**config.mk**
```make
export PLATFORM = asap7
export DESIGN_NAME = alu
export DESIGN_NICKNAME = d
export VERILOG_FILES = /design/src/rtl/alu.sv
export SDC_FILE = /design/constraint.sdc
export NUM_CORES = 1
export LEC_CHECK = 0
export BUFFER_PORTS_ARGS = -buffer_cell BUFx3_ASAP7_75t_R
export CAP_MARGIN = 10
export CORE_UTILIZATION = 55
export CORNER = TC
export CTS_CLUSTER_DIAMETER = 20
export DETAILED_ROUTE_END_ITERATION = 6
export GPL_TIMING_DRIVEN = 0
export PLACE_DENSITY_LB_ADDON = 0.05
export SLEW_MARGIN = 20
export SYNTH_ARGS = -nofsm -noshare
export SYNTH_HDL_FRONTEND = slang
export SYNTH_SLANG_ARGS = --single-unit
```
**constraint.sdc**
```tcl
# times in ps, capacitances in fF
create_clock -name clk -period 1500 [get_ports clk]
set_input_delay 450 -clock clk [delete_from_list [all_inputs] [get_ports clk]]
set_output_delay 450 -clock clk [all_outputs]
set_load 2 [all_outputs]
```
**src/rtl/alu.sv**
```systemverilog
// Clocked 4-bit ALU. Operation decode is purely combinational and feeds a
// single result register. Undefined opcodes produce zero with no error flag.
module alu (
    input  logic       clk,
    input  logic       rst_n,
    input  logic [3:0] a,
    input  logic [3:0] b,
    input  logic [7:0] sel,
    output logic [3:0] result
);

    typedef enum logic [7:0] {
        OpAdd     = 8'd0,
        OpSub     = 8'd1,
        OpMul     = 8'd2,
        OpDiv     = 8'd3,
        OpMod     = 8'd4,
        OpAnd     = 8'd5,
        OpOr      = 8'd6,
        OpXor     = 8'd7,
        OpNand    = 8'd8,
        OpNor     = 8'd9,
        OpXnor    = 8'd10,
        OpNot     = 8'd11,
        OpShl     = 8'd12,
        OpShr     = 8'd13,
        OpRol     = 8'd14,
        OpRor     = 8'd15,
        OpAsr     = 8'd16,
        OpInc     = 8'd17,
        OpDec     = 8'd18,
        OpEq      = 8'd19,
        OpLt      = 8'd20,
        OpGt      = 8'd21,
        OpMax     = 8'd22,
        OpMin     = 8'd23,
        OpAbsDiff = 8'd24
    } op_e;

    logic [3:0] result_d;
    logic [7:0] product;
    logic       a_gt_b;
    logic       a_lt_b;

    assign product = {4'b0000, a} * {4'b0000, b};
    assign a_gt_b  = (a > b);
    assign a_lt_b  = (a < b);

    // Decode the full 8-bit select; anything outside the table yields zero.
    always_comb begin
        result_d = 4'h0;
        case (sel)
            OpAdd:     result_d = a + b;
            OpSub:     result_d = a - b;
            OpMul:     result_d = product[3:0];
            OpDiv:     result_d = (b == 4'h0) ? 4'hF : (a / b);
            OpMod:     result_d = (b == 4'h0) ? a : (a % b);
            OpAnd:     result_d = a & b;
            OpOr:      result_d = a | b;
            OpXor:     result_d = a ^ b;
            OpNand:    result_d = ~(a & b);
            OpNor:     result_d = ~(a | b);
            OpXnor:    result_d = ~(a ^ b);
            OpNot:     result_d = ~a;
            OpShl:     result_d = {a[2:0], 1'b0};
            OpShr:     result_d = {1'b0, a[3:1]};
            OpRol:     result_d = {a[2:0], a[3]};
            OpRor:     result_d = {a[0], a[3:1]};
            OpAsr:     result_d = {a[3], a[3:1]};
            OpInc:     result_d = a + 4'h1;
            OpDec:     result_d = a - 4'h1;
            OpEq:      result_d = {3'b000, (a == b)};
            OpLt:      result_d = {3'b000, a_lt_b};
            OpGt:      result_d = {3'b000, a_gt_b};
            OpMax:     result_d = a_gt_b ? a : b;
            OpMin:     result_d = a_lt_b ? a : b;
            OpAbsDiff: result_d = a_gt_b ? (a - b) : (b - a);
            default:   result_d = 4'h0;
        endcase
    end

    // Result register; async reset discards any pending computation.
    always_ff @(posedge clk or negedge rst_n) begin
        if (!rst_n) begin
            result <= 4'h0;
        end else begin
            result <= result_d;
        end
    end

endmodule

```
**asap7_excerpts/config.mk**
```make
# Some lines of asap7/config.mk
# The design's config.mk overrides what is set with ?=.
export DONT_USE_CELLS          = *x1p*_ASAP7* *xp*_ASAP7*
export DONT_USE_CELLS          += SDF* ICG*
export IO_PLACER_H             ?= M4
export IO_PLACER_V             ?= M5
export PLACE_DENSITY ?= 0.60
export MIN_ROUTING_LAYER       ?= M2
export MIN_CLK_ROUTING_LAYER   ?= M4
export MAX_ROUTING_LAYER       ?= M7
```
**asap7_excerpts/tech.lef**
```lef
# Some lines of asap7/lef/asap7_tech_1x_201209.lef
LAYER M1
  TYPE ROUTING ;
  DIRECTION VERTICAL ;
  PITCH 0.036 ;
  WIDTH 0.018 ;
END M1
LAYER M2
  TYPE ROUTING ;
  DIRECTION HORIZONTAL ;
  WIDTH 0.018 ;
  PITCH 0.045 0.036 ;
END M2
LAYER M3
  TYPE ROUTING ;
  DIRECTION VERTICAL ;
  PITCH 0.036 ;
  WIDTH 0.018 ;
END M3
LAYER M4
  TYPE ROUTING ;
  DIRECTION HORIZONTAL ;
  PITCH 0.048 ;
  WIDTH 0.024 ;
END M4
LAYER M5
  TYPE ROUTING ;
  DIRECTION VERTICAL ;
  PITCH 0.048 ;
  WIDTH 0.024 ;
END M5
LAYER M6
  TYPE ROUTING ;
  DIRECTION HORIZONTAL ;
  PITCH 0.064 ;
  WIDTH 0.032 ;
END M6
LAYER M7
  TYPE ROUTING ;
  DIRECTION VERTICAL ;
  PITCH 0.064 ;
  WIDTH 0.032 ;
  TYPE ROUTING ;
  DIRECTION VERTICAL ;
END M7
# Some lines of asap7/lef/asap7sc7p5t_28_R_1x_220121a.lef
SITE asap7sc7p5t
  CLASS CORE ;
  SIZE 0.054 BY 0.270 ;
END asap7sc7p5t
```
**asap7_excerpts/setRC.tcl**
```tcl
# Some lines of asap7/setRC.tcl
# kohm/um and fF/um, for estimates until the routed wires are extracted.
set_layer_rc -layer M2 -resistance 4.62311E-02 -capacitance 1.84542E-01
set_layer_rc -layer M3 -resistance 3.63251E-02 -capacitance 1.53955E-01
set_layer_rc -layer M4 -resistance 2.03083E-02 -capacitance 1.89434E-01
set_layer_rc -layer M5 -resistance 1.93005E-02 -capacitance 1.71593E-01
set_layer_rc -layer M6 -resistance 1.18619E-02 -capacitance 1.76146E-01
set_layer_rc -layer M7 -resistance 1.25311E-02 -capacitance 1.47030E-01
set_wire_rc -signal -resistance 3.23151E-02 -capacitance 1.73323E-01
set_wire_rc -clock -resistance 5.13971E-02 -capacitance 1.44549E-01
```
**asap7_excerpts/cells.lib**
```liberty
/* Excerpt of the cell library that the flow read, with its values unchanged. It holds, for a
   selection of cell families, the type with the most total area after synthesis. It also covers
   part of the worst setup path after synthesis. Delay tables are given for some arcs of that path,
   cut to the rows and columns near its slews and loads. Where several tables fit an arc's edges,
   the slowest sets its delay; tables that set no delay on this path are left out. Further tables
   are examples, with their first few index points only. All files have the units and conditions of
   the first. Everything else is left out. */
/* asap7/lib/NLDM/asap7sc7p5t_AO_RVT_TT_nldm_211120.lib.gz */
library (asap7sc7p5t_AO_RVT_TT_nldm_211120) {
  delay_model : table_lookup;
  capacitive_load_unit (1,ff);
  leakage_power_unit : "1pW";
  time_unit : "1ps";
  voltage_unit : "1V";
  input_threshold_pct_fall : 50;
  input_threshold_pct_rise : 50;
  nom_temperature : 25;
  nom_voltage : 0.7;
  output_threshold_pct_fall : 50;
  output_threshold_pct_rise : 50;
  slew_lower_threshold_pct_fall : 10;
  slew_lower_threshold_pct_rise : 10;
  slew_upper_threshold_pct_fall : 90;
  slew_upper_threshold_pct_rise : 90;
  operating_conditions (PVT_0P7V_25C) {
    process : 1;
    temperature : 25;
    voltage : 0.7;
  }
  lu_table_template (delay_template_7x7_x1) {
    variable_1 : input_net_transition;
    variable_2 : total_output_net_capacitance;
  }
  power_lut_template (power_template_7x7_x1) {
    variable_1 : input_transition_time;
    variable_2 : total_output_net_capacitance;
  }
  cell (AO21x1_ASAP7_75t_R) {
    area : 0.08748;
    leakage_power () {
      value : 121.333;
    }
    pin (Y) {
      direction : output;
      function : "(A1 * A2) + (B)";
      internal_power () {
        related_pin : "B";
        when : "(!A1 * !A2)";
        rise_power (power_template_7x7_x1) {
          index_1 ("5, 10");
          index_2 ("0.72, 1.44");
          values ( \
            "0.101072, 0.105126", \
            "0.096912, 0.100737" \
          );
        }
      }
    }
    pin (A1) {
      direction : input;
      capacitance : 0.556025;
      rise_capacitance : 0.556025;
      fall_capacitance : 0.547479;
    }
    pin (A2) {
      direction : input;
      capacitance : 0.57002;
      rise_capacitance : 0.57002;
      fall_capacitance : 0.56961;
    }
    pin (B) {
      direction : input;
      capacitance : 0.570737;
      rise_capacitance : 0.56451;
      fall_capacitance : 0.570737;
    }
  }
  cell (AOI211x1_ASAP7_75t_R) {
    area : 0.17496;
    pin (Y) {
      direction : output;
      function : "(!A1 * !B * !C) + (!A2 * !B * !C)";
      timing () {
        related_pin : "A2";
        timing_sense : negative_unate;
        timing_type : combinational;
        cell_fall (delay_template_7x7_x1) {
          index_1 ("20, 40");
          index_2 ("0.72, 1.44, 2.88");
          values ( \
            "19.4833, 23.7347, 32.1728", \
            "25.1845, 30.3451, 38.8025" \
          );
        }
      }
    }
    pin (A1) {
      direction : input;
      capacitance : 0.821352;
      rise_capacitance : 0.813361;
      fall_capacitance : 0.821352;
    }
    pin (A2) {
      direction : input;
      capacitance : 0.905058;
      rise_capacitance : 0.889274;
      fall_capacitance : 0.905058;
    }
    pin (B) {
      direction : input;
      capacitance : 0.880672;
      rise_capacitance : 0.866963;
      fall_capacitance : 0.880672;
    }
    pin (C) {
      direction : input;
      capacitance : 0.96419;
      rise_capacitance : 0.96419;
      fall_capacitance : 0.96351;
    }
  }
}
/* asap7/lib/NLDM/asap7sc7p5t_OA_RVT_TT_nldm_211120.lib.gz */
library (asap7sc7p5t_OA_RVT_TT_nldm_211120) {
  lu_table_template (delay_template_7x7_x1) {
    variable_1 : input_net_transition;
    variable_2 : total_output_net_capacitance;
  }
  cell (OAI21x1_ASAP7_75t_R) {
    area : 0.11664;
    pin (Y) {
      direction : output;
      function : "(!A1 * !A2) + (!B)";
      timing () {
        related_pin : "A2";
        timing_sense : negative_unate;
        timing_type : combinational;
        cell_rise (delay_template_7x7_x1) {
          index_1 ("5, 10, 20");
          index_2 ("1.44, 2.88, 5.76");
          values ( \
            "13.1683, 18.7966, 29.9517", \
            "14.5349, 20.1832, 31.3675", \
            "17.2087, 22.8561, 34.0502" \
          );
        }
      }
    }
    pin (A1) {
      direction : input;
      capacitance : 1.1124;
      rise_capacitance : 1.1124;
      fall_capacitance : 1.09705;
    }
    pin (A2) {
      direction : input;
      capacitance : 0.952497;
      rise_capacitance : 0.952497;
      fall_capacitance : 0.952422;
    }
    pin (B) {
      direction : input;
      capacitance : 1.25069;
      rise_capacitance : 1.24855;
      fall_capacitance : 1.25069;
    }
  }
}
/* asap7/lib/NLDM/asap7sc7p5t_SIMPLE_RVT_TT_nldm_211120.lib.gz */
library (asap7sc7p5t_SIMPLE_RVT_TT_nldm_211120) {
  lu_table_template (delay_template_7x7_x1) {
    variable_1 : input_net_transition;
    variable_2 : total_output_net_capacitance;
  }
  power_lut_template (power_template_7x7_x1) {
    variable_1 : input_transition_time;
    variable_2 : total_output_net_capacitance;
  }
  cell (AND2x2_ASAP7_75t_R) {
    area : 0.08748;
    leakage_power () {
      value : 149.786;
    }
    pin (Y) {
      direction : output;
      function : "(A * B)";
      internal_power () {
        related_pin : "B";
        rise_power (power_template_7x7_x1) {
          index_1 ("5, 10");
          index_2 ("1.44, 2.88, 5.76");
          values ( \
            "0.175097, 0.183024, 0.191141", \
            "0.171715, 0.179555, 0.187858" \
          );
        }
      }
    }
    pin (A) {
      direction : input;
      capacitance : 0.483326;
      rise_capacitance : 0.483326;
      fall_capacitance : 0.470103;
    }
    pin (B) {
      direction : input;
      capacitance : 0.526322;
      rise_capacitance : 0.526025;
      fall_capacitance : 0.526322;
    }
  }
  cell (FAx1_ASAP7_75t_R) {
    area : 0.20412;
    pin (CON) {
      direction : output;
      function : "(!A * !B) + (!A * !CI) + (!B * !CI)";
      timing () {
        related_pin : "B";
        timing_sense : negative_unate;
        timing_type : combinational;
        when : "(!A * CI)";
        cell_rise (delay_template_7x7_x1) {
          index_1 ("5, 10, 20, 40");
          index_2 ("2.88, 5.76");
          values ( \
            "37.8687, 60.2859", \
            "39.2851, 61.7625", \
            "42.4856, 65.0766", \
            "48.8179, 71.462" \
          );
        }
      }
    }
    pin (SN) {
      direction : output;
      function : "(A * B * !CI) + (A * !B * CI) + (!A * B * CI) + (!A * !B * !CI)";
    }
    pin (A) {
      direction : input;
      capacitance : 1.82696;
      rise_capacitance : 1.82329;
      fall_capacitance : 1.82696;
    }
    pin (B) {
      direction : input;
      capacitance : 1.99671;
      rise_capacitance : 1.99586;
      fall_capacitance : 1.99671;
    }
    pin (CI) {
      direction : input;
      capacitance : 1.49446;
      rise_capacitance : 1.4923;
      fall_capacitance : 1.49446;
    }
  }
  cell (NAND2x1_ASAP7_75t_R) {
    area : 0.08748;
    leakage_power () {
      value : 91.2355;
    }
    pin (Y) {
      direction : output;
      function : "(!A) + (!B)";
    }
    pin (A) {
      direction : input;
      capacitance : 0.990183;
      rise_capacitance : 0.990183;
      fall_capacitance : 0.953971;
    }
    pin (B) {
      direction : input;
      capacitance : 0.990331;
      rise_capacitance : 0.988843;
      fall_capacitance : 0.990331;
    }
  }
  cell (OR3x1_ASAP7_75t_R) {
    area : 0.08748;
    pin (Y) {
      direction : output;
      function : "(A) + (B) + (C)";
      timing () {
        related_pin : "B";
        timing_sense : positive_unate;
        timing_type : combinational;
        cell_fall (delay_template_7x7_x1) {
          index_1 ("10, 20, 40");
          index_2 ("0.72, 1.44, 2.88");
          values ( \
            "28.5706, 32.1562, 38.094", \
            "30.9661, 34.5532, 40.4876", \
            "35.4464, 39.0772, 45.0603" \
          );
        }
      }
    }
    pin (A) {
      direction : input;
      capacitance : 0.591509;
      rise_capacitance : 0.591509;
      fall_capacitance : 0.589412;
    }
    pin (B) {
      direction : input;
      capacitance : 0.553062;
      rise_capacitance : 0.541743;
      fall_capacitance : 0.553062;
    }
    pin (C) {
      direction : input;
      capacitance : 0.553348;
      rise_capacitance : 0.540973;
      fall_capacitance : 0.553348;
    }
  }
  cell (XNOR2x2_ASAP7_75t_R) {
    area : 0.16038;
    leakage_power () {
      value : 236.537;
    }
    pin (Y) {
      direction : output;
      function : "(A * B) + (!A * !B)";
    }
    pin (A) {
      direction : input;
      capacitance : 0.972655;
      rise_capacitance : 0.968393;
      fall_capacitance : 0.972655;
    }
    pin (B) {
      direction : input;
      capacitance : 0.940348;
      rise_capacitance : 0.940348;
      fall_capacitance : 0.83577;
    }
  }
}
```
# ---- Word level (Yosys, flattened, before mapping)
# Cells that the tools add are included.
dict set report totals {
  reg_bits 4
  input_bits 18
  elab_cells 51
}
dict set report classes {
  n_addsub 5
  multipliers 1
  n_div 2
  order_cmp 2
  eq_ne 25
  muxes 6
  bitwise_logic 7
  n_reduce_logical 2
}
# cell n
set ops {}
lappend ops {{$pmux W4 S25} 1}
lappend ops {{$eq A8 B5 Y1 const B} 9}
lappend ops {{$eq A8 B4 Y1 const B} 8}
lappend ops {{$eq A8 B3 Y1 const B} 4}
lappend ops {{$mux W4} 5}
lappend ops {{$eq A8 B2 Y1 const B} 2}
lappend ops {{$not A4 Y4} 4}
lappend ops {{$eq A8 B1 Y1 const B} 1}
lappend ops {{$logic_not A8 Y1} 1}
lappend ops {{$sub A4 B4 Y4} 2}
lappend ops {{$add A4 B1 Y4 const B} 1}
lappend ops {{$add A4 B4 Y4} 1}
lappend ops {{$and A4 B4 Y4} 1}
lappend ops {{$div A4 B4 Y4} 1}
lappend ops {{$eq A4 B4 Y1} 1}
lappend ops {{$gt A4 B4 Y1} 1}
lappend ops {{$logic_not A4 Y1} 1}
lappend ops {{$lt A4 B4 Y1} 1}
lappend ops {{$mod A4 B4 Y4} 1}
lappend ops {{$mul A4 B4 Y4} 1}
lappend ops {{$or A4 B4 Y4} 1}
lappend ops {{$sub A4 B1 Y4 const B} 1}
lappend ops {{$xor A4 B4 Y4} 1}

# ---- Longest topological paths before layout
dict set report depth {
  depth_word 3
  ltp_mapped 18
}

# ---- Worst setup path before layout
# OpenSTA, ideal clock, no wires.
dict set report synth_path {
  path_kind {input to register}
  start {input port a[3]}
  end {register result[2]}
  setup_time_ps 18.8
  arrival_ps 943.2
  slack_ps 538.0
  stages 18
  n_path_buf 2
  path_cell_list {BUFx4f > INVx2 > BUFx6f > AO21x1 > OAI21x1 > INVx1 > FAx1 > AND3x1 > AOI211x1 > AND2x2 > XNOR2x2 > FAx1 > OR2x2 > OA211x2 > OA21x2 > OR3x1 > XOR2x2 > AO21x2}
}
dict set report synth_between {
  elab_chain_len 3
  elab_cells_between_ends 10
}
# item line_no
set synth_lines {}
lappend synth_lines {{start, declared} 6} ;# input logic [3:0] a,
lappend synth_lines {{$mod A4 B4 Y4 (tied with other cells)} 57} ;# OpMod: result_d = (b == 4'h0) ? a : (a % b);
lappend synth_lines {{$mux W4, on equally long branches} n/a}
lappend synth_lines {{$pmux W4 S25 *} 52} ;# case (sel)
lappend synth_lines {{via result_d[2]} 40} ;# logic [3:0] result_d;
lappend synth_lines {{end signal, assigned} 87} ;# result <= result_d;
lappend synth_lines {{end, declared} 9} ;# output logic [3:0] result
# The timed path passes the listed nets; every way through them passes the cells marked *.

# ---- Worst setup path in the final report
dict set report layout_path {
  start {input port b[2]}
  end {register result[2]}
}
dict set report layout_between {
  elab_chain_len 3
  elab_cells_between_ends 21
}
# item line_no
set layout_lines {}
lappend layout_lines {{start, declared} 7} ;# input logic [3:0] b,
lappend layout_lines {{$mod A4 B4 Y4 (tied with other cells)} 57}
lappend layout_lines {{$mux W4 (tied with other cells)} 57}
lappend layout_lines {{$pmux W4 S25 *} 52}
lappend layout_lines {{via result_d[2]} 40}
# Marked as above.

# ---- Use of the excerpt's cells after synthesis
# cell_type n area_um2
set synth_cell_usage {}
lappend synth_cell_usage {AND2x2 24 2.100}
lappend synth_cell_usage {AO21x1 23 2.012}
lappend synth_cell_usage {NAND2x1 23 2.012}
lappend synth_cell_usage {XNOR2x2 12 1.925}
lappend synth_cell_usage {OR3x1 17 1.487}
lappend synth_cell_usage {FAx1 7 1.429}
lappend synth_cell_usage {OAI21x1 9 1.050}
lappend synth_cell_usage {AOI211x1 2 0.350}
lappend synth_cell_usage {{types not in the excerpt (32)} 173 18.604}
lappend synth_cell_usage {{all cells} 290 30.968}

# ---- Slew, load and delay along the worst setup path after synthesis
# OpenSTA, ideal clock, no wires.
dict set report synth_launch {
  path_kind {input to register}
  input_arrival_ps 450.0
}
# cell_type pins edges input_transition_ps output_load_fF cell_delay_ps
set synth_arcs {}
lappend synth_arcs {BUFx4f {A to Y} {rise to rise} 0.0 8.47 20.8}
lappend synth_arcs {INVx2 {A to Y} {rise to fall} 22.5 2.16 11.7}
lappend synth_arcs {BUFx6f {A to Y} {fall to fall} 12.5 6.09 21.0}
lappend synth_arcs {AO21x1 {A1 to Y} {fall to fall} 11.6 1.54 25.1}
lappend synth_arcs {OAI21x1 {A2 to Y} {fall to rise} 15.3 1.65 16.8}
lappend synth_arcs {INVx1 {A to Y} {rise to fall} 26.0 2.00 16.8}
lappend synth_arcs {FAx1 {B to CON} {fall to rise} 19.2 3.06 43.6}
lappend synth_arcs {AND3x1 {A to Y} {rise to rise} 75.6 1.73 42.0}
lappend synth_arcs {AOI211x1 {A2 to Y} {rise to fall} 22.7 2.13 28.7}
lappend synth_arcs {AND2x2 {B to Y} {fall to fall} 39.1 0.84 29.2}
lappend synth_arcs {XNOR2x2 {B to Y} {fall to rise} 8.9 2.56 32.0}
lappend synth_arcs {FAx1 {B to CON} {rise to fall} 17.9 1.88 26.7}
lappend synth_arcs {OR2x2 {B to Y} {fall to fall} 44.5 0.40 31.7}
lappend synth_arcs {OA211x2 {C to Y} {fall to fall} 8.9 1.54 38.5}
lappend synth_arcs {OA21x2 {A2 to Y} {fall to fall} 15.9 1.11 26.2}
lappend synth_arcs {OR3x1 {B to Y} {fall to fall} 10.2 0.96 29.8}
lappend synth_arcs {XOR2x2 {B to Y} {fall to rise} 13.6 0.57 33.2}
lappend synth_arcs {AO21x2 {A2 to Y} {rise to rise} 9.1 0.56 19.3}
dict set report synth_path_end {
  arrival_ps 943.2
  required_ps 1481.2
  slack_ps 538.0
}

==> out/metrics.cfg <==
[layout]
multi_input_area_um2=26.3
layout_commonest_cell=INVx1
areaGrowthSynthToFinish_pct=10.7
fill_cells=344
n_antenna_cell=0
final_nets=339
seqCellArea_um2=1.52
layout_common_cells=INVx1, AND2x2, AO21x1, NAND2x1, BUFx3
top_register=result
final_layout_size_suffix_gt1_share_pct=40.4
reg.largest.list=result x4
stdcell_area_um2=34.3
largest_register_ffs=4

[clocking]
clock-root-buffer=BUFx2
clk_transition_reported_paths_ps=10
htree_levels=1
clockBufferDepth=2
cts_resized=0
cts_tree=built
cts_buffers=3
hold_buffers=0
cts.sinks=4
postCtsSetupBuffers=0

[detailed_routing]
avgRoutedWirePerCell_um=2.17
dr.pass1.iters=4
ant_nets=0
vias_per_cell=7.80
first_iter_violations=89
drc=0
routed_wl_um=793
vias=2856

[sta]
finalCriticalPeriod_ps=987
relSlewSlack_pct=64.5
fmax_mhz=1010
rsz0062_at_grt=no
setup_viol=0
setup_slack_ps=513
setup_tns_ps=0
period_share_pct=65.8
fin_hold_ws_ps=405
final_max_slew_viol_count=0
tightest_slew_ps=114
finalHoldViolCount=0

[yosys]
synth_compound_area_share_pct=32.5
ys.flop_type=DFFASRHQNx1
syn_area_um2=31.0
synth-warning-count=1
synth.avg_cell_area_um2=0.107
yosysSeqAreaShare_pct=4.90
synthXorXnorAreaFrac_pct=11.0
synthDistinctLibCells=40
synth_seq_cells=4
synth_cells=290
synth_comb_area_leader=simple AND/OR/NAND/NOR gates
synth_fa_ha_area_share_pct=6.73
async_reset_ff_share_pct=100
yosys.area_share.simple_pct=34.8

[worst_setup_path]
cp_top_family=compound AO/OA/AOI/OAI gates
startpoint_type=input pin
critical_path_class=input pin to register
worst-path-buf-inv=3
crit_slowest_cell=FAx1
crit_chain=BUFx3, BUFx2, OR2x2, AO21x1, OAI21x1, INVx1, FAx1, AND3x1, AOI211x1, AND2x2, XNOR2x2, FAx1, OR2x2, OA211x2, OA21x2, OR3x1, XOR2x2, AO21x2
critPathMaxStageDelay_ps=48
arrival_ps=1003
critPathRequiredTime_ps=1516
crit_fanout=10
cp.depth=18
cp-end-kind=register

[power_and_ir_drop]
peakVddDrop_mv=0.156
cellLeakagePower_uw=0.0288
power_uw=27.8
p_per_area_mw_per_mm2=810

[global_routing]
grt_max_degree=12
first_global_vias=2517
grt_pass1_wl_um=1260
grt_usage_pct=11.0
grt_overflow_total=0

[place]
hpwl_um=624
place_area_um2=34.1
gp_congestion=0.578
io_buffer_count=16
dpl_worst_slack_ps=480

[die]
core_um2=54.3
start_util_pct=57.0
num_rows=27
dieWidth_um=9.50
die_area_um2=90.3
die_height_um=9.50
io_pins=22

[min_path]
min_path_type=input pin to async pin

[flow_run]
cap_violations=0

[run_status]
status=finished clean

-- report_power, final --
group / leakage [uW] / switching (uW) / internal [uW] / total [uW]
logic: 0.0280 / 11.4 / 10.7 / 22.2
registers: 0.000609 / 0.0562 / 2.33 / 2.38
clock network: 0.000205 / 1.24 / 2.01 / 3.25
total: 0.0288 / 12.7 / 15.1 / 27.8
-- path summary, 6_finish.rpt --
path / start / endpoint / slack [ps]
setup / recovery: b[2] / result[2]$_DFF_PN0_ / 513
hold / removal: rst_n / result[3]$_DFF_PN0_ / 405
max in group asynchronous: rst_n / result[2]$_DFF_PN0_ / 1081
min in group clk: b[3] / result[0]$_DFF_PN0_ / 488
-- cell type report --
cell class	count	share of cell area, %
inverters	26	3.36
well taps	54	4.59
tie cells	4	0.510
repair buffers	16	4.08
plain buffers	21	5.57
clock buffers	3	0.638
flip-flops and latches	4	4.42
multi-input cells	238	76.8
-- layer usage --
metal	routed length (um)	part of all wire, %	up-vias	GRT usage, %
M1	-	-	1066	-
M7	0	0	-	0
M4	126	16	28	2.85
M2	261	33	1491	25.5
M5	19	2.4	0	2.06
M3	385	49	271	22.6
M6	0	0	0	0
-- cells by family after synthesis --
kind of cell	after synthesis
flip-flops	4
AO/OA/AOI/OAI	88
adder cells (fa/ha/maj)	12
AND/OR/NAND/NOR	117
other	1
buffers and inverters	47
XOR/XNOR	21
-- Yosys cell counts (3+ instances only) --
master	instances	area, um^2
BUFx2	11	0.802
AO22x1	8	1.05
XOR2x2	7	1.12
XNOR2x2	12	1.92
OR3x1	17	1.49
OAI21x1	9	1.05
AO21x1	23	2.01
AOI21x1	5	0.583
NOR2x1	10	0.875
AND4x1	5	0.510
AND5x1	4	0.467
AO32x1	10	1.17
AO221x1	5	0.729
OR2x2	11	0.962
BUFx3	5	0.437
MAJx2	5	0.656
OA21x2	14	1.43
OR4x1	6	0.612
AND3x1	12	1.05
OA211x2	6	0.700
NAND2x1	23	2.01
DFFASRHQNx1	4	1.52
AND2x2	24	2.10
FAx1	7	1.43
BUFx6f	3	0.437
INVx1	25	1.09
-- per-stage QoR --
stage	instances	util, %
finish	366	63.1
CTS	366	63.1
global route	366	63.1
floorplan	293	-
global placement	363	62.7
detailed placement	363	62.7
No activity file was read; power rests on OpenSTA's default activity.
